**src/rtl/flash_stream_pkg.sv**
```systemverilog
// flash_stream_pkg: FSM encoding and default widths
// shared by the flash stream reader and its FIFO.
package flash_stream_pkg;

  localparam int FS_ADDR_W = 23;
  localparam int FS_DATA_W = 16;

  typedef enum logic [2:0] {
    IDLE = 3'd0,
    SYNC = 3'd1,
    HOLD = 3'd2,
    REQ  = 3'd3,
    WAIT = 3'd4
  } fs_state_t;

endpackage

```
**src/rtl/stream_fifo.sv**
```systemverilog
// stream_fifo: synchronous first-word-fall-through FIFO.
// push/din write, pop/dout read head, flush empties, count/empty/full status.
module stream_fifo #(
  parameter int DEPTH = 8,
  parameter int WIDTH = 16
) (
  input  logic                   clock,
  input  logic                   reset,
  input  logic                   flush,
  input  logic                   push,
  input  logic [WIDTH-1:0]       din,
  input  logic                   pop,
  output logic [WIDTH-1:0]       dout,
  output logic [$clog2(DEPTH):0] count,
  output logic                   empty,
  output logic                   full
);

  localparam int AW = $clog2(DEPTH);
  localparam int CW = AW + 1;

  logic [WIDTH-1:0] mem [DEPTH];
  logic [AW-1:0]    wptr;
  logic [AW-1:0]    rptr;
  logic             do_push;
  logic             do_pop;

  assign empty   = (count == '0);
  assign full    = (count == CW'(DEPTH));
  assign do_push = push && !full;
  assign do_pop  = pop && !empty;
  // Head reads as zero when empty so sample is clean after reset.
  assign dout    = empty ? '0 : mem[rptr];

  always_ff @(posedge clock) begin
    if (reset || flush) begin
      wptr  <= '0;
      rptr  <= '0;
      count <= '0;
    end else begin
      if (do_push) begin
        mem[wptr] <= din;
        wptr      <= wptr + 1'b1;
      end
      if (do_pop) begin
        rptr <= rptr + 1'b1;
      end
      if (do_push && !do_pop) begin
        count <= count + 1'b1;
      end else if (do_pop && !do_push) begin
        count <= count - 1'b1;
      end
    end
  end

endmodule

```
**src/rtl/flash_stream_reader.sv**
```systemverilog
// flash_stream_reader: streams a flash word range into a FWFT buffer.
// start/range/loop/stop control, fm_* manager handshake, sample_* consumer side.
module flash_stream_reader
  import flash_stream_pkg::*;
#(
  parameter int ADDR_W     = FS_ADDR_W,
  parameter int DATA_W     = FS_DATA_W,
  parameter int FIFO_DEPTH = 8,
  parameter int TIMEOUT    = 255
) (
  input  logic              clock,
  input  logic              reset,
  input  logic              start,
  input  logic [ADDR_W-1:0] start_addr,
  input  logic [ADDR_W-1:0] end_addr,
  input  logic              loop,
  input  logic              stop,
  output logic              fm_writemode,
  output logic [ADDR_W-1:0] fm_raddr,
  output logic              fm_doread,
  input  logic              fm_busy,
  input  logic [DATA_W-1:0] fm_rdata,
  output logic [DATA_W-1:0] sample,
  output logic              sample_valid,
  input  logic              sample_ready,
  output logic              active,
  output logic              done,
  output logic              error
);

  localparam int CW = $clog2(FIFO_DEPTH) + 1;
  localparam int TW = $clog2(TIMEOUT + 1);

  fs_state_t         state;
  logic [ADDR_W-1:0] first_q;
  logic [ADDR_W-1:0] last_q;
  logic              loop_q;
  logic              stop_q;
  logic [TW-1:0]     tcnt;
  logic [CW-1:0]     count;
  logic              empty;
  logic              full;
  logic              push;
  logic              pop;
  logic              flush;
  logic              tmo;
  logic              room;
  logic              at_end;
  logic              bad_rng;

  assign fm_writemode = 1'b0;
  assign sample_valid = !empty;
  assign pop          = sample_valid && sample_ready;
  assign bad_rng      = end_addr < start_addr;
  assign flush        = (state == IDLE) && start && !bad_rng;
  // A stop seen during WAIT turns the returning word into a discard.
  assign push         = (state == WAIT) && !fm_busy
                        && !stop_q && !stop;
  assign tmo          = (tcnt == TW'(TIMEOUT - 1));
  assign at_end       = (fm_raddr == last_q);
  // Space after this cycle's push: a pop or at least two free slots now.
  assign room         = pop || (count < CW'(FIFO_DEPTH - 1));

  stream_fifo #(
    .DEPTH(FIFO_DEPTH),
    .WIDTH(DATA_W)
  ) u_fifo (
    .clock(clock),
    .reset(reset),
    .flush(flush),
    .push (push),
    .din  (fm_rdata),
    .pop  (pop),
    .dout (sample),
    .count(count),
    .empty(empty),
    .full (full)
  );

  always_ff @(posedge clock) begin
    if (reset) begin
      state     <= IDLE;
      fm_raddr  <= '0;
      first_q   <= '0;
      last_q    <= '0;
      loop_q    <= 1'b0;
      stop_q    <= 1'b0;
      tcnt      <= '0;
      fm_doread <= 1'b0;
      active    <= 1'b0;
      done      <= 1'b0;
      error     <= 1'b0;
    end else begin
      done <= 1'b0;
      tcnt <= tcnt + 1'b1;
      unique case (state)
        IDLE: begin
          if (start && bad_rng) begin
            error <= 1'b1;
            done  <= 1'b1;
          end else if (start) begin
            error    <= 1'b0;
            first_q  <= start_addr;
            last_q   <= end_addr;
            loop_q   <= loop;
            fm_raddr <= start_addr;
            active   <= 1'b1;
            tcnt     <= '0;
            state    <= SYNC;
          end
        end
        SYNC: begin
          if (stop) begin
            state  <= IDLE;
            active <= 1'b0;
            done   <= 1'b1;
          end else if (!fm_busy) begin
            state     <= REQ;
            fm_doread <= 1'b1;
            tcnt      <= '0;
          end else if (tmo) begin
            error  <= 1'b1;
            state  <= IDLE;
            active <= 1'b0;
            done   <= 1'b1;
          end
        end
        HOLD: begin
          if (stop) begin
            state  <= IDLE;
            active <= 1'b0;
            done   <= 1'b1;
          end else if (!full) begin
            state     <= REQ;
            fm_doread <= 1'b1;
            tcnt      <= '0;
          end
        end
        REQ: begin
          if (fm_busy) begin
            fm_doread <= 1'b0;
            stop_q    <= stop;
            tcnt      <= '0;
            state     <= WAIT;
          end else if (stop) begin
            fm_doread <= 1'b0;
            state     <= IDLE;
            active    <= 1'b0;
            done      <= 1'b1;
          end else if (tmo) begin
            fm_doread <= 1'b0;
            error     <= 1'b1;
            state     <= IDLE;
            active    <= 1'b0;
            done      <= 1'b1;
          end
        end
        WAIT: begin
          if (stop) begin
            stop_q <= 1'b1;
          end
          if (!fm_busy) begin
            tcnt <= '0;
            if (stop_q || stop || (at_end && !loop_q)) begin
              state  <= IDLE;
              active <= 1'b0;
              done   <= 1'b1;
            end else begin
              fm_raddr <= at_end ? first_q : fm_raddr + 1'b1;
              if (room) begin
                state     <= REQ;
                fm_doread <= 1'b1;
              end else begin
                state <= HOLD;
              end
            end
          end else if (tmo) begin
            error  <= 1'b1;
            state  <= IDLE;
            active <= 1'b0;
            done   <= 1'b1;
          end
        end
        default: begin
          fm_doread <= 1'b0;
          active    <= 1'b0;
          state     <= IDLE;
        end
      endcase
    end
  end

endmodule
```
**config.mk**
```make
export PLATFORM = asap7
export DESIGN_NAME = flash_stream_reader
export DESIGN_NICKNAME = d
export VERILOG_FILES = /design/src/rtl/flash_stream_pkg.sv /design/src/rtl/stream_fifo.sv /design/src/rtl/flash_stream_reader.sv
export SDC_FILE = /design/constraint.sdc
export NUM_CORES = 1
export LEC_CHECK = 0
export ABC_AREA = 1
export BUFFER_PORTS_ARGS = -buffer_cell BUFx4_ASAP7_75t_R
export CORE_MARGIN = 0.75
export CORE_UTILIZATION = 65
export CORNER = TC
export DETAILED_ROUTE_END_ITERATION = 10
export GPL_ROUTABILITY_DRIVEN = 1
export PLACE_DENSITY_LB_ADDON = 0.15
export SLEW_MARGIN = 20
export SYNTH_ARGS = -nofsm -noshare
export SYNTH_HDL_FRONTEND = slang
export SYNTH_HIERARCHICAL = 1
export SYNTH_MINIMUM_KEEP_SIZE = 0
export SYNTH_SLANG_ARGS = --single-unit
```
**constraint.sdc**
```tcl
# times in ps, capacitances in fF
create_clock -name clock -period 1220 [get_ports clock]
set_input_delay 0 -clock clock [delete_from_list [all_inputs] [get_ports clock]]
set_output_delay 0 -clock clock [all_outputs]
set_load 3 [all_outputs]
```
**asap7_excerpts/config.mk**
```make
# Excerpt of asap7/config.mk
# The design's config.mk overrides what is set with ?=.
export DONT_USE_CELLS          = *x1p*_ASAP7* *xp*_ASAP7*
export DONT_USE_CELLS          += SDF* ICG*
export PLACE_DENSITY ?= 0.60
export MIN_ROUTING_LAYER       ?= M2
export MIN_CLK_ROUTING_LAYER   ?= M4
export MAX_ROUTING_LAYER       ?= M7
```
**asap7_excerpts/tech.lef**
```lef
# Excerpt of asap7/lef/asap7_tech_1x_201209.lef
LAYER M1
  TYPE ROUTING ;
  DIRECTION VERTICAL ;
  PITCH 0.036 ;
  WIDTH 0.018 ;
END M1
LAYER M2
  TYPE ROUTING ;
  DIRECTION HORIZONTAL ;
  WIDTH 0.018 ;
  PITCH 0.045 0.036 ;
END M2
LAYER M3
  TYPE ROUTING ;
  DIRECTION VERTICAL ;
  PITCH 0.036 ;
  WIDTH 0.018 ;
END M3
LAYER M4
  TYPE ROUTING ;
  DIRECTION HORIZONTAL ;
  PITCH 0.048 ;
  WIDTH 0.024 ;
END M4
LAYER M5
  TYPE ROUTING ;
  DIRECTION VERTICAL ;
  PITCH 0.048 ;
  WIDTH 0.024 ;
END M5
LAYER M6
  TYPE ROUTING ;
  DIRECTION HORIZONTAL ;
  PITCH 0.064 ;
  WIDTH 0.032 ;
END M6
LAYER M7
  TYPE ROUTING ;
  DIRECTION VERTICAL ;
  PITCH 0.064 ;
  WIDTH 0.032 ;
  TYPE ROUTING ;
  DIRECTION VERTICAL ;
END M7
# Excerpt of asap7/lef/asap7sc7p5t_28_R_1x_220121a.lef
SITE asap7sc7p5t
  CLASS CORE ;
  SIZE 0.054 BY 0.270 ;
END asap7sc7p5t
```
**asap7_excerpts/setRC.tcl**
```tcl
# Excerpt of asap7/setRC.tcl
# kohm/um and fF/um, for estimates until the routed wires are extracted.
set_layer_rc -layer M2 -resistance 4.62311E-02 -capacitance 1.84542E-01
set_layer_rc -layer M3 -resistance 3.63251E-02 -capacitance 1.53955E-01
set_layer_rc -layer M4 -resistance 2.03083E-02 -capacitance 1.89434E-01
set_layer_rc -layer M5 -resistance 1.93005E-02 -capacitance 1.71593E-01
set_layer_rc -layer M6 -resistance 1.18619E-02 -capacitance 1.76146E-01
set_layer_rc -layer M7 -resistance 1.25311E-02 -capacitance 1.47030E-01
set_wire_rc -signal -resistance 3.23151E-02 -capacitance 1.73323E-01
set_wire_rc -clock -resistance 5.13971E-02 -capacitance 1.44549E-01
```
**asap7_excerpts/cells.lib**
```liberty
/* Excerpt of the cell library that the flow read, with its values unchanged. It holds, for a
   selection of cell families, the type with the most total area after synthesis of run 1. It also
   covers part of the worst setup path after synthesis of run 1. Some of that path's arcs have their
   delay table, with only the index points near the path's slews and loads. Of an arc's conditions,
   only those that set its delay on the path are kept. All files have the units and conditions of
   the first. Everything else is left out. */
/* asap7/lib/NLDM/asap7sc7p5t_AO_RVT_TT_nldm_211120.lib.gz */
library (asap7sc7p5t_AO_RVT_TT_nldm_211120) {
  delay_model : table_lookup;
  capacitive_load_unit (1,ff);
  leakage_power_unit : "1pW";
  time_unit : "1ps";
  voltage_unit : "1V";
  nom_temperature : 25;
  nom_voltage : 0.7;
  operating_conditions (PVT_0P7V_25C) {
    process : 1;
    temperature : 25;
    voltage : 0.7;
  }
  cell (AO21x1_ASAP7_75t_R) {
    area : 0.08748;
    leakage_power () {
      value : 121.333;
    }
    pin (Y) {
      direction : output;
      function : "(A1 * A2) + (B)";
      max_capacitance : 46.08;
    }
    pin (A1) {
      direction : input;
      capacitance : 0.556025;
      rise_capacitance : 0.556025;
      fall_capacitance : 0.547479;
    }
    pin (A2) {
      direction : input;
      capacitance : 0.57002;
      rise_capacitance : 0.57002;
      fall_capacitance : 0.56961;
    }
    pin (B) {
      direction : input;
      capacitance : 0.570737;
      rise_capacitance : 0.56451;
      fall_capacitance : 0.570737;
    }
  }
}
/* asap7/lib/NLDM/asap7sc7p5t_INVBUF_RVT_TT_nldm_220122.lib.gz */
library (asap7sc7p5t_INVBUF_RVT_TT_nldm_211120) {
  lu_table_template (delay_template_7x7_x1) {
    variable_1 : input_net_transition;
    variable_2 : total_output_net_capacitance;
  }
  cell (BUFx4f_ASAP7_75t_R) {
    area : 0.11664;
    pin (Y) {
      direction : output;
      function : "A";
      max_capacitance : 184.32;
      timing () {
        related_pin : "A";
        timing_sense : positive_unate;
        timing_type : combinational;
        cell_rise (delay_template_7x7_x1) {
          index_1 ("20, 40");
          index_2 ("5.76, 11.52");
          values ( \
            "24.7324, 30.7449", \
            "29.9432, 36.0322" \
          );
        }
      }
    }
    pin (A) {
      direction : input;
      capacitance : 1.00419;
      rise_capacitance : 1.00419;
      fall_capacitance : 1.00375;
    }
  }
  cell (INVx2_ASAP7_75t_R) {
    area : 0.05832;
    pin (Y) {
      direction : output;
      function : "!A";
      max_capacitance : 92.16;
      timing () {
        related_pin : "A";
        timing_sense : negative_unate;
        timing_type : combinational;
        cell_rise (delay_template_7x7_x1) {
          index_1 ("20, 40");
          index_2 ("1.44, 2.88");
          values ( \
            "11.0707, 14.8192", \
            "14.8689, 20.0835" \
          );
        }
      }
    }
    pin (A) {
      direction : input;
      capacitance : 1.19281;
      rise_capacitance : 1.19281;
      fall_capacitance : 1.19161;
    }
  }
}
/* asap7/lib/NLDM/asap7sc7p5t_SEQ_RVT_TT_nldm_220123.lib */
library (asap7sc7p5t_SEQ_RVT_TT_nldm_220123) {
  cell (DFFHQNx1_ASAP7_75t_R) {
    area : 0.2916;
    leakage_power () {
      value : 229.737;
    }
    pin (QN) {
      direction : output;
      function : "IQN";
      max_capacitance : 46.08;
    }
    pin (CLK) {
      direction : input;
      capacitance : 0.474736;
      rise_capacitance : 0.474467;
      fall_capacitance : 0.474736;
    }
    pin (D) {
      direction : input;
      capacitance : 0.558822;
      rise_capacitance : 0.558822;
      fall_capacitance : 0.555706;
    }
    ff (IQN,IQNN) {
      clocked_on : "CLK";
      next_state : "!D";
    }
  }
}
/* asap7/lib/NLDM/asap7sc7p5t_SIMPLE_RVT_TT_nldm_211120.lib.gz */
library (asap7sc7p5t_SIMPLE_RVT_TT_nldm_211120) {
  lu_table_template (delay_template_7x7_x1) {
    variable_1 : input_net_transition;
    variable_2 : total_output_net_capacitance;
  }
  cell (NAND2x1_ASAP7_75t_R) {
    area : 0.08748;
    leakage_power () {
      value : 91.2355;
    }
    pin (Y) {
      direction : output;
      function : "(!A) + (!B)";
      max_capacitance : 46.08;
    }
    pin (A) {
      direction : input;
      capacitance : 0.990183;
      rise_capacitance : 0.990183;
      fall_capacitance : 0.953971;
    }
    pin (B) {
      direction : input;
      capacitance : 0.990331;
      rise_capacitance : 0.988843;
      fall_capacitance : 0.990331;
    }
  }
  cell (NAND2x2_ASAP7_75t_R) {
    area : 0.1458;
    pin (Y) {
      direction : output;
      function : "(!A) + (!B)";
      max_capacitance : 92.16;
      timing () {
        related_pin : "B";
        timing_sense : negative_unate;
        timing_type : combinational;
        cell_rise (delay_template_7x7_x1) {
          index_1 ("10, 20, 40");
          index_2 ("1.44, 2.88");
          values ( \
            "10.295, 13.3457", \
            "13.4508, 16.9193", \
            "17.9853, 22.6464" \
          );
        }
      }
    }
    pin (A) {
      direction : input;
      capacitance : 1.92205;
      rise_capacitance : 1.92205;
      fall_capacitance : 1.84754;
    }
    pin (B) {
      direction : input;
      capacitance : 2.03952;
      rise_capacitance : 2.03814;
      fall_capacitance : 2.03952;
    }
  }
  cell (NAND3x2_ASAP7_75t_R) {
    area : 0.2916;
    pin (Y) {
      direction : output;
      function : "(!A) + (!B) + (!C)";
      max_capacitance : 92.16;
      timing () {
        related_pin : "A";
        timing_sense : negative_unate;
        timing_type : combinational;
        cell_rise (delay_template_7x7_x1) {
          index_1 ("20, 40");
          index_2 ("2.88, 5.76, 11.52");
          values ( \
            "18.3944, 24.4955, 36.3726", \
            "24.3837, 31.6093, 43.3951" \
          );
        }
      }
    }
    pin (A) {
      direction : input;
      capacitance : 2.64384;
      rise_capacitance : 2.63564;
      fall_capacitance : 2.64384;
    }
    pin (B) {
      direction : input;
      capacitance : 2.58437;
      rise_capacitance : 2.58437;
      fall_capacitance : 2.48256;
    }
    pin (C) {
      direction : input;
      capacitance : 2.38467;
      rise_capacitance : 2.38467;
      fall_capacitance : 2.26772;
    }
  }
  cell (NOR2x1_ASAP7_75t_R) {
    area : 0.08748;
    leakage_power () {
      value : 82.0628;
    }
    pin (Y) {
      direction : output;
      function : "(!A * !B)";
      max_capacitance : 46.08;
      timing () {
        related_pin : "A";
        timing_sense : negative_unate;
        timing_type : combinational;
        cell_fall (delay_template_7x7_x1) {
          index_1 ("10, 20");
          index_2 ("0.72, 1.44");
          values ( \
            "10.4794, 12.9493", \
            "13.661, 16.4268" \
          );
        }
      }
    }
    pin (A) {
      direction : input;
      capacitance : 1.00136;
      rise_capacitance : 0.963743;
      fall_capacitance : 1.00136;
    }
    pin (B) {
      direction : input;
      capacitance : 1.01718;
      rise_capacitance : 1.01718;
      fall_capacitance : 1.01471;
    }
  }
  cell (OR4x1_ASAP7_75t_R) {
    area : 0.10206;
    pin (Y) {
      direction : output;
      function : "(A) + (B) + (C) + (D)";
      max_capacitance : 46.08;
      timing () {
        related_pin : "C";
        timing_sense : positive_unate;
        timing_type : combinational;
        cell_fall (delay_template_7x7_x1) {
          index_1 ("20, 40");
          index_2 ("0.72, 1.44, 2.88, 5.76");
          values ( \
            "39.0437, 43.1296, 49.7185, 60.7637", \
            "42.902, 46.9748, 53.553, 64.5761" \
          );
        }
      }
    }
    pin (A) {
      direction : input;
      capacitance : 0.596175;
      rise_capacitance : 0.596175;
      fall_capacitance : 0.592498;
    }
    pin (B) {
      direction : input;
      capacitance : 0.551855;
      rise_capacitance : 0.541074;
      fall_capacitance : 0.551855;
    }
    pin (C) {
      direction : input;
      capacitance : 0.547777;
      rise_capacitance : 0.537029;
      fall_capacitance : 0.547777;
    }
    pin (D) {
      direction : input;
      capacitance : 0.567232;
      rise_capacitance : 0.554792;
      fall_capacitance : 0.567232;
    }
  }
  cell (XOR2x1_ASAP7_75t_R) {
    area : 0.17496;
    pin (Y) {
      direction : output;
      function : "(A * !B) + (!A * B)";
      max_capacitance : 46.08;
      timing () {
        related_pin : "B";
        timing_sense : positive_unate;
        timing_type : combinational;
        when : "!A";
        cell_rise (delay_template_7x7_x1) {
          index_1 ("10, 20");
          index_2 ("0.72, 1.44, 2.88");
          values ( \
            "19.6329, 22.5274, 28.1194", \
            "22.2973, 25.231, 30.916" \
          );
        }
      }
    }
    pin (A) {
      direction : input;
      capacitance : 1.519;
      rise_capacitance : 1.519;
      fall_capacitance : 1.50278;
    }
    pin (B) {
      direction : input;
      capacitance : 1.52258;
      rise_capacitance : 1.52258;
      fall_capacitance : 1.4808;
    }
  }
}
```
Cells and area after synthesis of run 1, for the excerpt's cell types
Cells by type
  DFFHQNx1: count 227, area of all instances 66.193 µm²
  AO21x1: count 282, area of all instances 24.669 µm²
  NAND2x1: count 195, area of all instances 17.059 µm²
  NOR2x1: count 173, area of all instances 15.134 µm²
  NAND2x2: count 61, area of all instances 8.894 µm²
  OR4x1: count 67, area of all instances 6.838 µm²
  XOR2x1: count 6, area of all instances 1.050 µm²
  INVx2: count 12, area of all instances 0.700 µm²
  NAND3x2: count 2, area of all instances 0.583 µm²
  BUFx4f: count 2, area of all instances 0.233 µm²
  other types (30): count 725, area of all instances 76.603 µm²
  all cells: count 1752, area of all instances 217.956 µm²

Worst setup path after synthesis of run 1, arc by arc
No wires, ideal clock.
Launch
  kind: input port to flip-flop
  arrival at the input port: 0.0 ps
Arc by arc
  BUFx6f: arc A->Y, transitions rise->rise, input transition 0.0 ps, fanout 6, load capacitance 6.00 fF, cell delay 15.6 ps
  XOR2x1: arc B->Y, transitions rise->rise, input transition 13.1 ps, fanout 1, load capacitance 1.86 fF, cell delay 25.0 ps
  NOR2x2: arc A->Y, transitions rise->fall, input transition 24.4 ps, fanout 2, load capacitance 2.96 fF, cell delay 17.8 ps
  NAND2x2: arc A->Y, transitions fall->rise, input transition 18.6 ps, fanout 3, load capacitance 3.59 fF, cell delay 19.6 ps
  NOR2x2: arc A->Y, transitions rise->fall, input transition 24.0 ps, fanout 3, load capacitance 4.15 fF, cell delay 19.8 ps
  INVx2: arc A->Y, transitions fall->rise, input transition 22.2 ps, fanout 2, load capacitance 2.08 fF, cell delay 13.2 ps
  NOR2x1: arc A->Y, transitions rise->fall, input transition 14.8 ps, fanout 1, load capacitance 0.95 fF, cell delay 12.9 ps
  NAND2x1: arc A->Y, transitions fall->rise, input transition 13.3 ps, fanout 1, load capacitance 2.04 fF, cell delay 18.8 ps
  NAND2x2: arc B->Y, transitions rise->fall, input transition 25.2 ps, fanout 4, load capacitance 4.79 fF, cell delay 17.6 ps
  NAND3x2: arc A->Y, transitions fall->rise, input transition 21.7 ps, fanout 5, load capacitance 3.14 fF, cell delay 19.5 ps
  BUFx4f: arc A->Y, transitions rise->rise, input transition 32.0 ps, fanout 10, load capacitance 8.14 fF, cell delay 30.4 ps
  BUFx2: arc A->Y, transitions rise->rise, input transition 22.3 ps, fanout 10, load capacitance 9.29 fF, cell delay 39.2 ps
  INVx1: arc A->Y, transitions rise->fall, input transition 44.2 ps, fanout 1, load capacitance 2.04 fF, cell delay 21.4 ps
  NOR2x2: arc B->Y, transitions fall->rise, input transition 23.8 ps, fanout 9, load capacitance 8.17 fF, cell delay 27.8 ps
  INVx2: arc A->Y, transitions rise->fall, input transition 41.5 ps, fanout 5, load capacitance 4.07 fF, cell delay 20.4 ps
  BUFx2: arc A->Y, transitions fall->fall, input transition 22.8 ps, fanout 10, load capacitance 5.57 fF, cell delay 32.6 ps
  BUFx2: arc A->Y, transitions fall->fall, input transition 23.2 ps, fanout 10, load capacitance 5.48 fF, cell delay 32.6 ps
  OR4x1: arc C->Y, transitions fall->fall, input transition 22.9 ps, fanout 1, load capacitance 2.04 fF, cell delay 46.4 ps
  NAND2x2: arc B->Y, transitions fall->rise, input transition 23.2 ps, fanout 1, load capacitance 0.56 fF, cell delay 11.9 ps
End of the path
  arrival: 442.3 ps
  required time: 1199.7 ps
  slack: 757.4 ps

==> results.tsv, run 1 <==
stage	metric	value	unit
status	outcome	completed	
sta	drv_slew	0	
setup_path	crit_required	1305	ps
detailed_routing	viasPerCell	7.41	
synth	synth_area_per_cell	0.124	sq um
sta	rsz0062_at_grt	no	
placement	place_ws	523	ps
synth	netlist_top_cells_area	DFFHQNx1, AO21x1, NAND2x1, NOR2x1, NAND3x1	
setup_path	timing.rr.start	state[0]	
sta	worstMarginPinSlew	249	ps
cts	cts-buffers-inserted	28	
final_layout	regArea	66.2	sq um
setup_path	startpoint	state[0]	
final_layout	syn2layout_area_growth	17.6	%
cts	clk_latency	102	ps
setup_path	cp_max_fo	70	
sta	max_freq	1.52	GHz
synth	synthTopCellsByCount	AO21x1, DFFHQNx1, NAND2x1	
sta	worst_hold_slack	2.04	ps
pwr	p_sw_share	28.2	%
placement	gp_congestion	0.583	
synth	synthCells	1752	
detailed_routing	drc	0	
die	core_region_area	330	sq um
synth	ys_types	40	
synth	synth_top_area_share	30.4	%
synth	synth_comb_area_leader	simple AND/OR/NAND/NOR gates	
synth	synth_xor_area_share	4.03	%
setup_path	arrival	743	ps
final_layout	final_layout_size_suffix_gt1_share	33.4	%
sta	slew_headroom	22.2	%
setup_path	worst_path_max_delay_cell	BUFx3	
placement	port_buffers	112	
cts	cts_sinks	227	
synth	seq_area_frac_synth	30.4	%
die	die_x	19.8	microns
final_layout	multi_input_area	132	sq um
cts	cts_tree	done	
die	rows	67	
cts	clockRootBuffer	BUFx4	
setup_path	path_class	reg2reg	
final_layout	final_nets	2189	
placement	hpwl	2.73	mm
die	die_y	19.8	microns
pwr	p_leak	242	nW
setup_path	cpPeakStageDelay	121	ps
die	boundaryPins	114	
sta	hold_violations	0	
grt	grt_max_degree	96	
pwr	power_frac_comb	22.5	%
grt	grt_usage	14.7	%
detailed_routing	wl	4.76	mm
cts	cts.repair.resized	0	
synth	yosys.area.top_type	DFFHQNx1	
pwr	power_density	2260	nW/um^2
detailed_routing	wl_per_cell	2.09	microns
sta	finalCritPeriodShare	53.9	%
synth	syn-num-nets	1822	
grt	grt_pass1_wl	7.66	mm
sta	fin_tns_setup	0	ps
setup_path	worst_r2r_endpoint	u_fifo/mem[6][0]	
pwr	p_switching	163	uW
synth	synth-simple-area-share	32.0	%
synth	netlist_area	218	sq um
setup_path	cp-start-kind	flip-flop	
synth	ys.flop_type	DFFHQNx1	
detailed_routing	ant_nets	0	
cts	cts_hold_buf	350	
min_path	hold_class	in2reg	
synth	async_flop_share	0	%
synth	synth-compound-area-share	24.5	%
pwr	ir_drop	796	uV
sta	worst_slack	562	ps
final_layout	nFillCells	1437	
cts	cts_setup_buffers	0	
setup_path	r2r_slack	562	ps
cts	clockBufferDepth	3	
synth	synthAdderAreaFrac	0.0937	%
pwr	pwr-share-seq	42.3	%
grt	grt_pass1_vias	15730	
synth	yosysWarningCount	33	
synth	post-synth-top-count-cell	AO21x1	
cts	htree_levels	1	
sta	min_period	658	ps
pwr	clkPwrFrac	35.3	%
setup_path	worstRegToRegCells	12	
detailed_routing	num_vias	16856	
run	maxCapViolations	0	
die	start_util	66.0	%
pwr	p_int	415	uW
cts	path_clk_slew	16	ps
grt	overflow	0	
sta	fin_skew	8.67	ps
die	dieArea	392	sq um
detailed_routing	detail_route.iter0.violations	344	
synth	ys_ff_latch	227	
final_layout	antenna_cells	0	
setup_path	endpoint_kind	flip-flop	
setup_path	crit_chain	AND2x2, NAND2x1, INVx2, AND3x1, INVx1, AOI21x1, AND3x4, BUFx3, NAND3x1, BUFx2, NAND2x1, BUFx2	
setup_path	endpoint	u_fifo/mem[6][0]	
detailed_routing	drt_first_pass_iters	4	
sta	finalSetupViolCount	0	
## sequential cells by signal (all words and copies together), names as in the netlist, named ones only
name and cells:
first_q 23, u_fifo/rptr 3, u_fifo/count 4, state 3
done 1, active 1, fm_doread 1, u_fifo/mem 128
error 1, tcnt 8, u_fifo/wptr 3, fm_raddr 23
stop_q 1, loop_q 1, last_q 23
## worst min path at each step
| stage | startpoint | endpoint | cells past startpoint |
|---|---|---|---|
| 4_1_cts | reset | last_q[22] | 5 |
| 3_5_place_dp | loop | loop_q | 3 |
| 6_report | reset | last_q[22] | 5 |
| 2_1_floorplan | start_addr[0] | first_q[0] | 2 |
| 3_3_place_gp | loop | loop_q | 3 |
| 5_1_grt | reset | last_q[22] | 5 |
## logic make-up after synthesis
kind of cell,count (synthesis)
flip-flops,227
AO/OA/AOI/OAI,512
buffers and inverters,293
adder cells (fa/ha/maj),1
XOR/XNOR,54
other,1
AND/OR/NAND/NOR,664
## power groups by stage
stage / Clock [mW] / Sequential, mW / Combinational (mW)
4_1_cts: 0.204 / 0.244 / 0.127
3_5_place_dp: 0 / 0.251 / 0.107
2_1_floorplan: 0 / 0.249 / 0.0900
5_1_grt: 0.212 / 0.245 / 0.135
3_3_place_gp: 0 / 0.251 / 0.106
6_report: 0.204 / 0.244 / 0.130
## cell usage in the layout (no fill, tap or decap), types with 2 or more instances in the layout
master	Yosys	layout
INVx1	136	134
OAI21x1	89	89
NOR3x1	2	2
XNOR2x2	12	12
XNOR2x1	2	2
NOR2x2	9	9
XOR2x1	6	6
AND3x1	36	36
OR2x2	2	2
BUFx4	0	115
AND2x2	21	21
BUFx2	101	354
OR3x1	14	14
OA21x2	23	23
BUFx8	0	26
BUFx10	0	8
BUFx4f	2	10
AO21x1	282	282
NAND2x2	61	61
DFFHQNx1	227	226
AOI211x1	34	34
AOI21x1	74	74
NAND3x2	2	2
NOR2x1	173	173
XOR2x2	34	34
INVx2	12	14
NAND2x1	195	195
NAND3x1	80	80
OR4x1	67	67
BUFx6f	21	3
AOI22x1	7	7
BUFx3	15	12
## metal layers
metal  share of wire [%]  vias to the layer above  GRT usage, %  routed length [microns]
M6                     0                        0             0                        0
M5                   2.5                        0          2.08                      121
M7                     0                        -             0                        0
M1                     -                     6527             -                        -
M4                    11                      142          2.45                      525
M3                    50                     1100          31.1                     2390
M2                    36                     9087          35.7                     1720
## stage by stage
| stage | cells | util [%] | area (sq um) | power [mW] |
|---|---|---|---|---|
| finish | 2274 | 77.7 | 256 | 0.578 |
| global route | 2274 | 77.7 | 256 | 0.591 |
| CTS | 2271 | 77.4 | 255 | 0.576 |
| detailed placement | 1870 | 67.2 | 222 | 0.358 |
| global placement | 1868 | 67.1 | 222 | 0.357 |
| floorplan | 1752 | - | 218 | 0.339 |
## critical path, delay by kind of cell (launching register included)
kind / cells / cell delay [ps]
DFF: 1 / 70
AOI/OAI and AO/OA: 1 / 39
and+or+nand+nor: 6 / 240
buffers and inverters: 5 / 225
## layout make-up
type / instances / share of cell area (%)
well taps: 134 / 1.52
tie cells: 1 / 0.0171
inverters: 150 / 2.67
multi-input cells: 1231 / 51.5
repair buffers: 480 / 15.4
flip-flops and latches: 227 / 25.8
clock buffers: 51 / 3.10
Power figures use the tool's default switching activity.
==> inputs of run 2 (changes only) <==
- ABC_AREA: 1 -> 0
- CORE_UTILIZATION: 65 -> 55
- clock period: 1220 -> 549 ps (I/O delays scaled with it)
==> results.tsv, run 2 <==
stage	metric	value	unit
cts	clockBufferDepth	3	
detailed_routing	drt_first_pass_iters	4	
setup_path	worst_path_max_delay_cell	DFFHQNx1	
final_layout	nFillCells	1729	
cts	clk_latency	101	ps
detailed_routing	drc	0	
synth	post-synth-top-count-cell	DFFHQNx1	
die	die_y	19.6	microns
sta	finalSetupViolCount	0	
status	outcome	completed	
detailed_routing	dr_wl_m4	383	microns
synth	yosysWarningCount	33	
setup_path	cp-start-kind	flip-flop	
min_path	holdPathStages	6	
grt	grt_pass1_wl	6.49	mm
final_layout	final_nets	1872	
final_layout	antenna_cells	0	
final_layout	largest-register	u_fifo/mem	
setup_path	worstRegToRegCells	11	
sta	drv_slew	0	
synth	netlist_area	181	sq um
final_layout	multi_input_area	97.4	sq um
cts	cts-buffers-inserted	28	
setup_path	path_class	reg2reg	
setup_path	r2r_slack	73	ps
synth	ys.flop_type	DFFHQNx1	
setup_path	arrival	561	ps
final_layout	layout.cells.non_filler	1953	
final_layout	final_layout_size_suffix_gt1_share	46.3	%
die	dieArea	386	sq um
sta	rsz0062_at_grt	no	
synth	netlist_top_cells_area	DFFHQNx1, OA211x2, NAND2x1, AO21x1, OA21x2	
pwr	p_leak	220	nW
die	core_region_area	322	sq um
detailed_routing	viasPerCell	7.44	
synth	ys_ff_latch	227	
grt	grt_pass1_vias	13522	
sta	max_freq	2.10	GHz
placement	port_buffers	112	
final_layout	layout_commonest_cell	BUFx2	
detailed_routing	num_vias	14539	
die	boundaryPins	114	
final_layout	final_cell_mix	BUFx2, DFFHQNx1, INVx1	
cts	cts.repair.resized	0	
die	start_util	56.2	%
final_layout	syn2layout_area_growth	20.0	%
detailed_routing	wl	4.06	mm
setup_path	startpoint	fm_raddr[14]	
setup_path	crit_required	633	ps
final_layout	largest_register_ffs	128	
detailed_routing	detail_route.iter0.violations	355	
synth	synth_top_area_share	36.6	%
detailed_routing	wl_m2	1.57	mm
detailed_routing	route.m3.wl	1.99	mm
sta	fin_skew	8.89	ps
sta	hold_violations	0	
cts	cts_sinks	227	
sta	worstMarginPinSlew	226	ps
synth	ys_types	45	
sta	slew_headroom	29.3	%
setup_path	cp_max_fo	48	
setup_path	timing.rr.start	fm_raddr[14]	
setup_path	crit_chain	XOR2x2, OR4x1, OR5x1, OR4x1, BUFx3, NAND2x1, OA211x2, AOI21x1, BUFx2, AOI211x1, BUFx2	
synth	syn-num-nets	1531	
sta	worst_hold_slack	4.27	ps
setup_path	endpoint	fm_raddr[1]	
cts	cts_tree	done	
pwr	ir_drop	2010	uV
die	rows	66	
run	maxCapViolations	0	
placement	dp.cells	1619	
cts	htree_levels	1	
sta	finalCritPeriodShare	86.8	%
min_path	hold_class	in2reg	
synth	seq_area_frac_synth	36.6	%
setup_path	endpoint_kind	flip-flop	
grt	grt_max_degree	85	
cts	clockRootBuffer	BUFx4	
setup_path	worst_r2r_endpoint	fm_raddr[1]	
sta	fin_tns_setup	0	ps
cts	cts_setup_buffers	0	
die	die_x	19.6	microns
synth	synthTopCellsByCount	DFFHQNx1, INVx1, OA211x2	
placement	hpwl	2.38	mm
synth	async_flop_share	0	%
final_layout	regArea	66.2	sq um
pwr	power_density	5260	nW/um^2
detailed_routing	wl_per_cell	2.08	microns
grt	overflow	0	
placement	gp_congestion	0.566	
detailed_routing	ant_nets	0	
grt	grt_usage	12.6	%
setup_path	cpPeakStageDelay	76	ps
sta	min_period	476	ps
synth	synthCells	1461	
synth	synth_area_per_cell	0.124	sq um
synth	yosys.area.top_type	DFFHQNx1	
cts	path_clk_slew	16	ps
[run 2: changes by cell type after synthesis, moves of 27 or more]
cell	change
AOI211x1	-27
NAND2x2	-60
AOI21x1	-67
INVx1	+50
OR3x1	+43
OA21x2	+68
NAND2x1	-38
OA211x2	+160
NAND3x1	-79
OR4x1	-50
AO21x1	-156
OAI21x1	-64
NOR2x1	-87
[run 2: how the worst min path moves through the flow]
stage,slack [ps],endpoint,startpoint
final,4,tcnt[6],reset
after global placement,40,u_fifo/mem[5][5],fm_rdata[5]
after floorplan,8,u_fifo/mem[2][1],fm_rdata[1]
after CTS,0.1,tcnt[6],reset
after detailed placement,41,u_fifo/mem[1][2],fm_rdata[2]
after global routing,0.8,tcnt[3],reset
[run 2: stage by stage]
| step | utilization [%] | power [mW] | setup slack [ps] | instance area, sq um |
|---|---|---|---|---|
| after global routing | 67.4 | 1.17 | 57.2 | 217 |
| after CTS | 67.2 | 1.14 | 79.4 | 217 |
| after detailed placement | 58.6 | 0.709 | 59.5 | 189 |
| final | 67.4 | 1.14 | 72.6 | 217 |
| after floorplan | - | 0.669 | 110 | 181 |
| after global placement | 58.6 | 0.709 | 63.6 | 189 |
[run 2: critical path: cells and delay by family (launching register included)]
| kind | cells | cell delay (ps) |
|---|---|---|
| flip-flops | 1 | 76 |
| AND/OR/NAND/NOR | 4 | 154 |
| buffers and inverters | 3 | 119 |
| AO/OA/AOI/OAI | 3 | 58 |
| XOR/XNOR | 1 | 38 |
[run 2: final cells by class]
cell class	count	share of cell area, %
clock inverter	1	0.0336
tap	132	1.77
timing repair buffer	415	15.8
inverter	188	3.81
sequential	227	30.5
tie	1	0.0201
clock buffer	48	3.20
multi-input combinational	941	44.9
[run 2: power by group]
part / leakage (nW) / switching (mW) / internal [mW]
registers: 49.2 / 0.0156 / 0.517
logic: 161 / 0.0889 / 0.114
clock network: 9.13 / 0.176 / 0.231
total: 220 / 0.281 / 0.862
[run 2: kinds of logic after synthesis]
kind of cell	synth area share, %
DFF	36.6
and+or+nand+nor	21.0
xor gates and xnor gates	4.91
buffers and inverters	9.60
AOI/OAI and AO/OA	27.7
adders and majority gates	0.113
other	0.0242
[run 2: layer usage]
layer  GRT usage [%]  vias to the layer above  share of wire [%]
M1                 -                     5641                  -
M2              30.1                     7848                 39
M3              26.0                      908                 49
M4              2.38                      140                9.4
M5              2.52                        2                3.0
M6                 0                        0                  0
M7                 0                        -                  0
[run 2: timing repair]
item / CTS / global route
hold buffers: 283 / 0
hold endpoints to repair: 215 / 0
setup endpoints to repair: 0 / 0
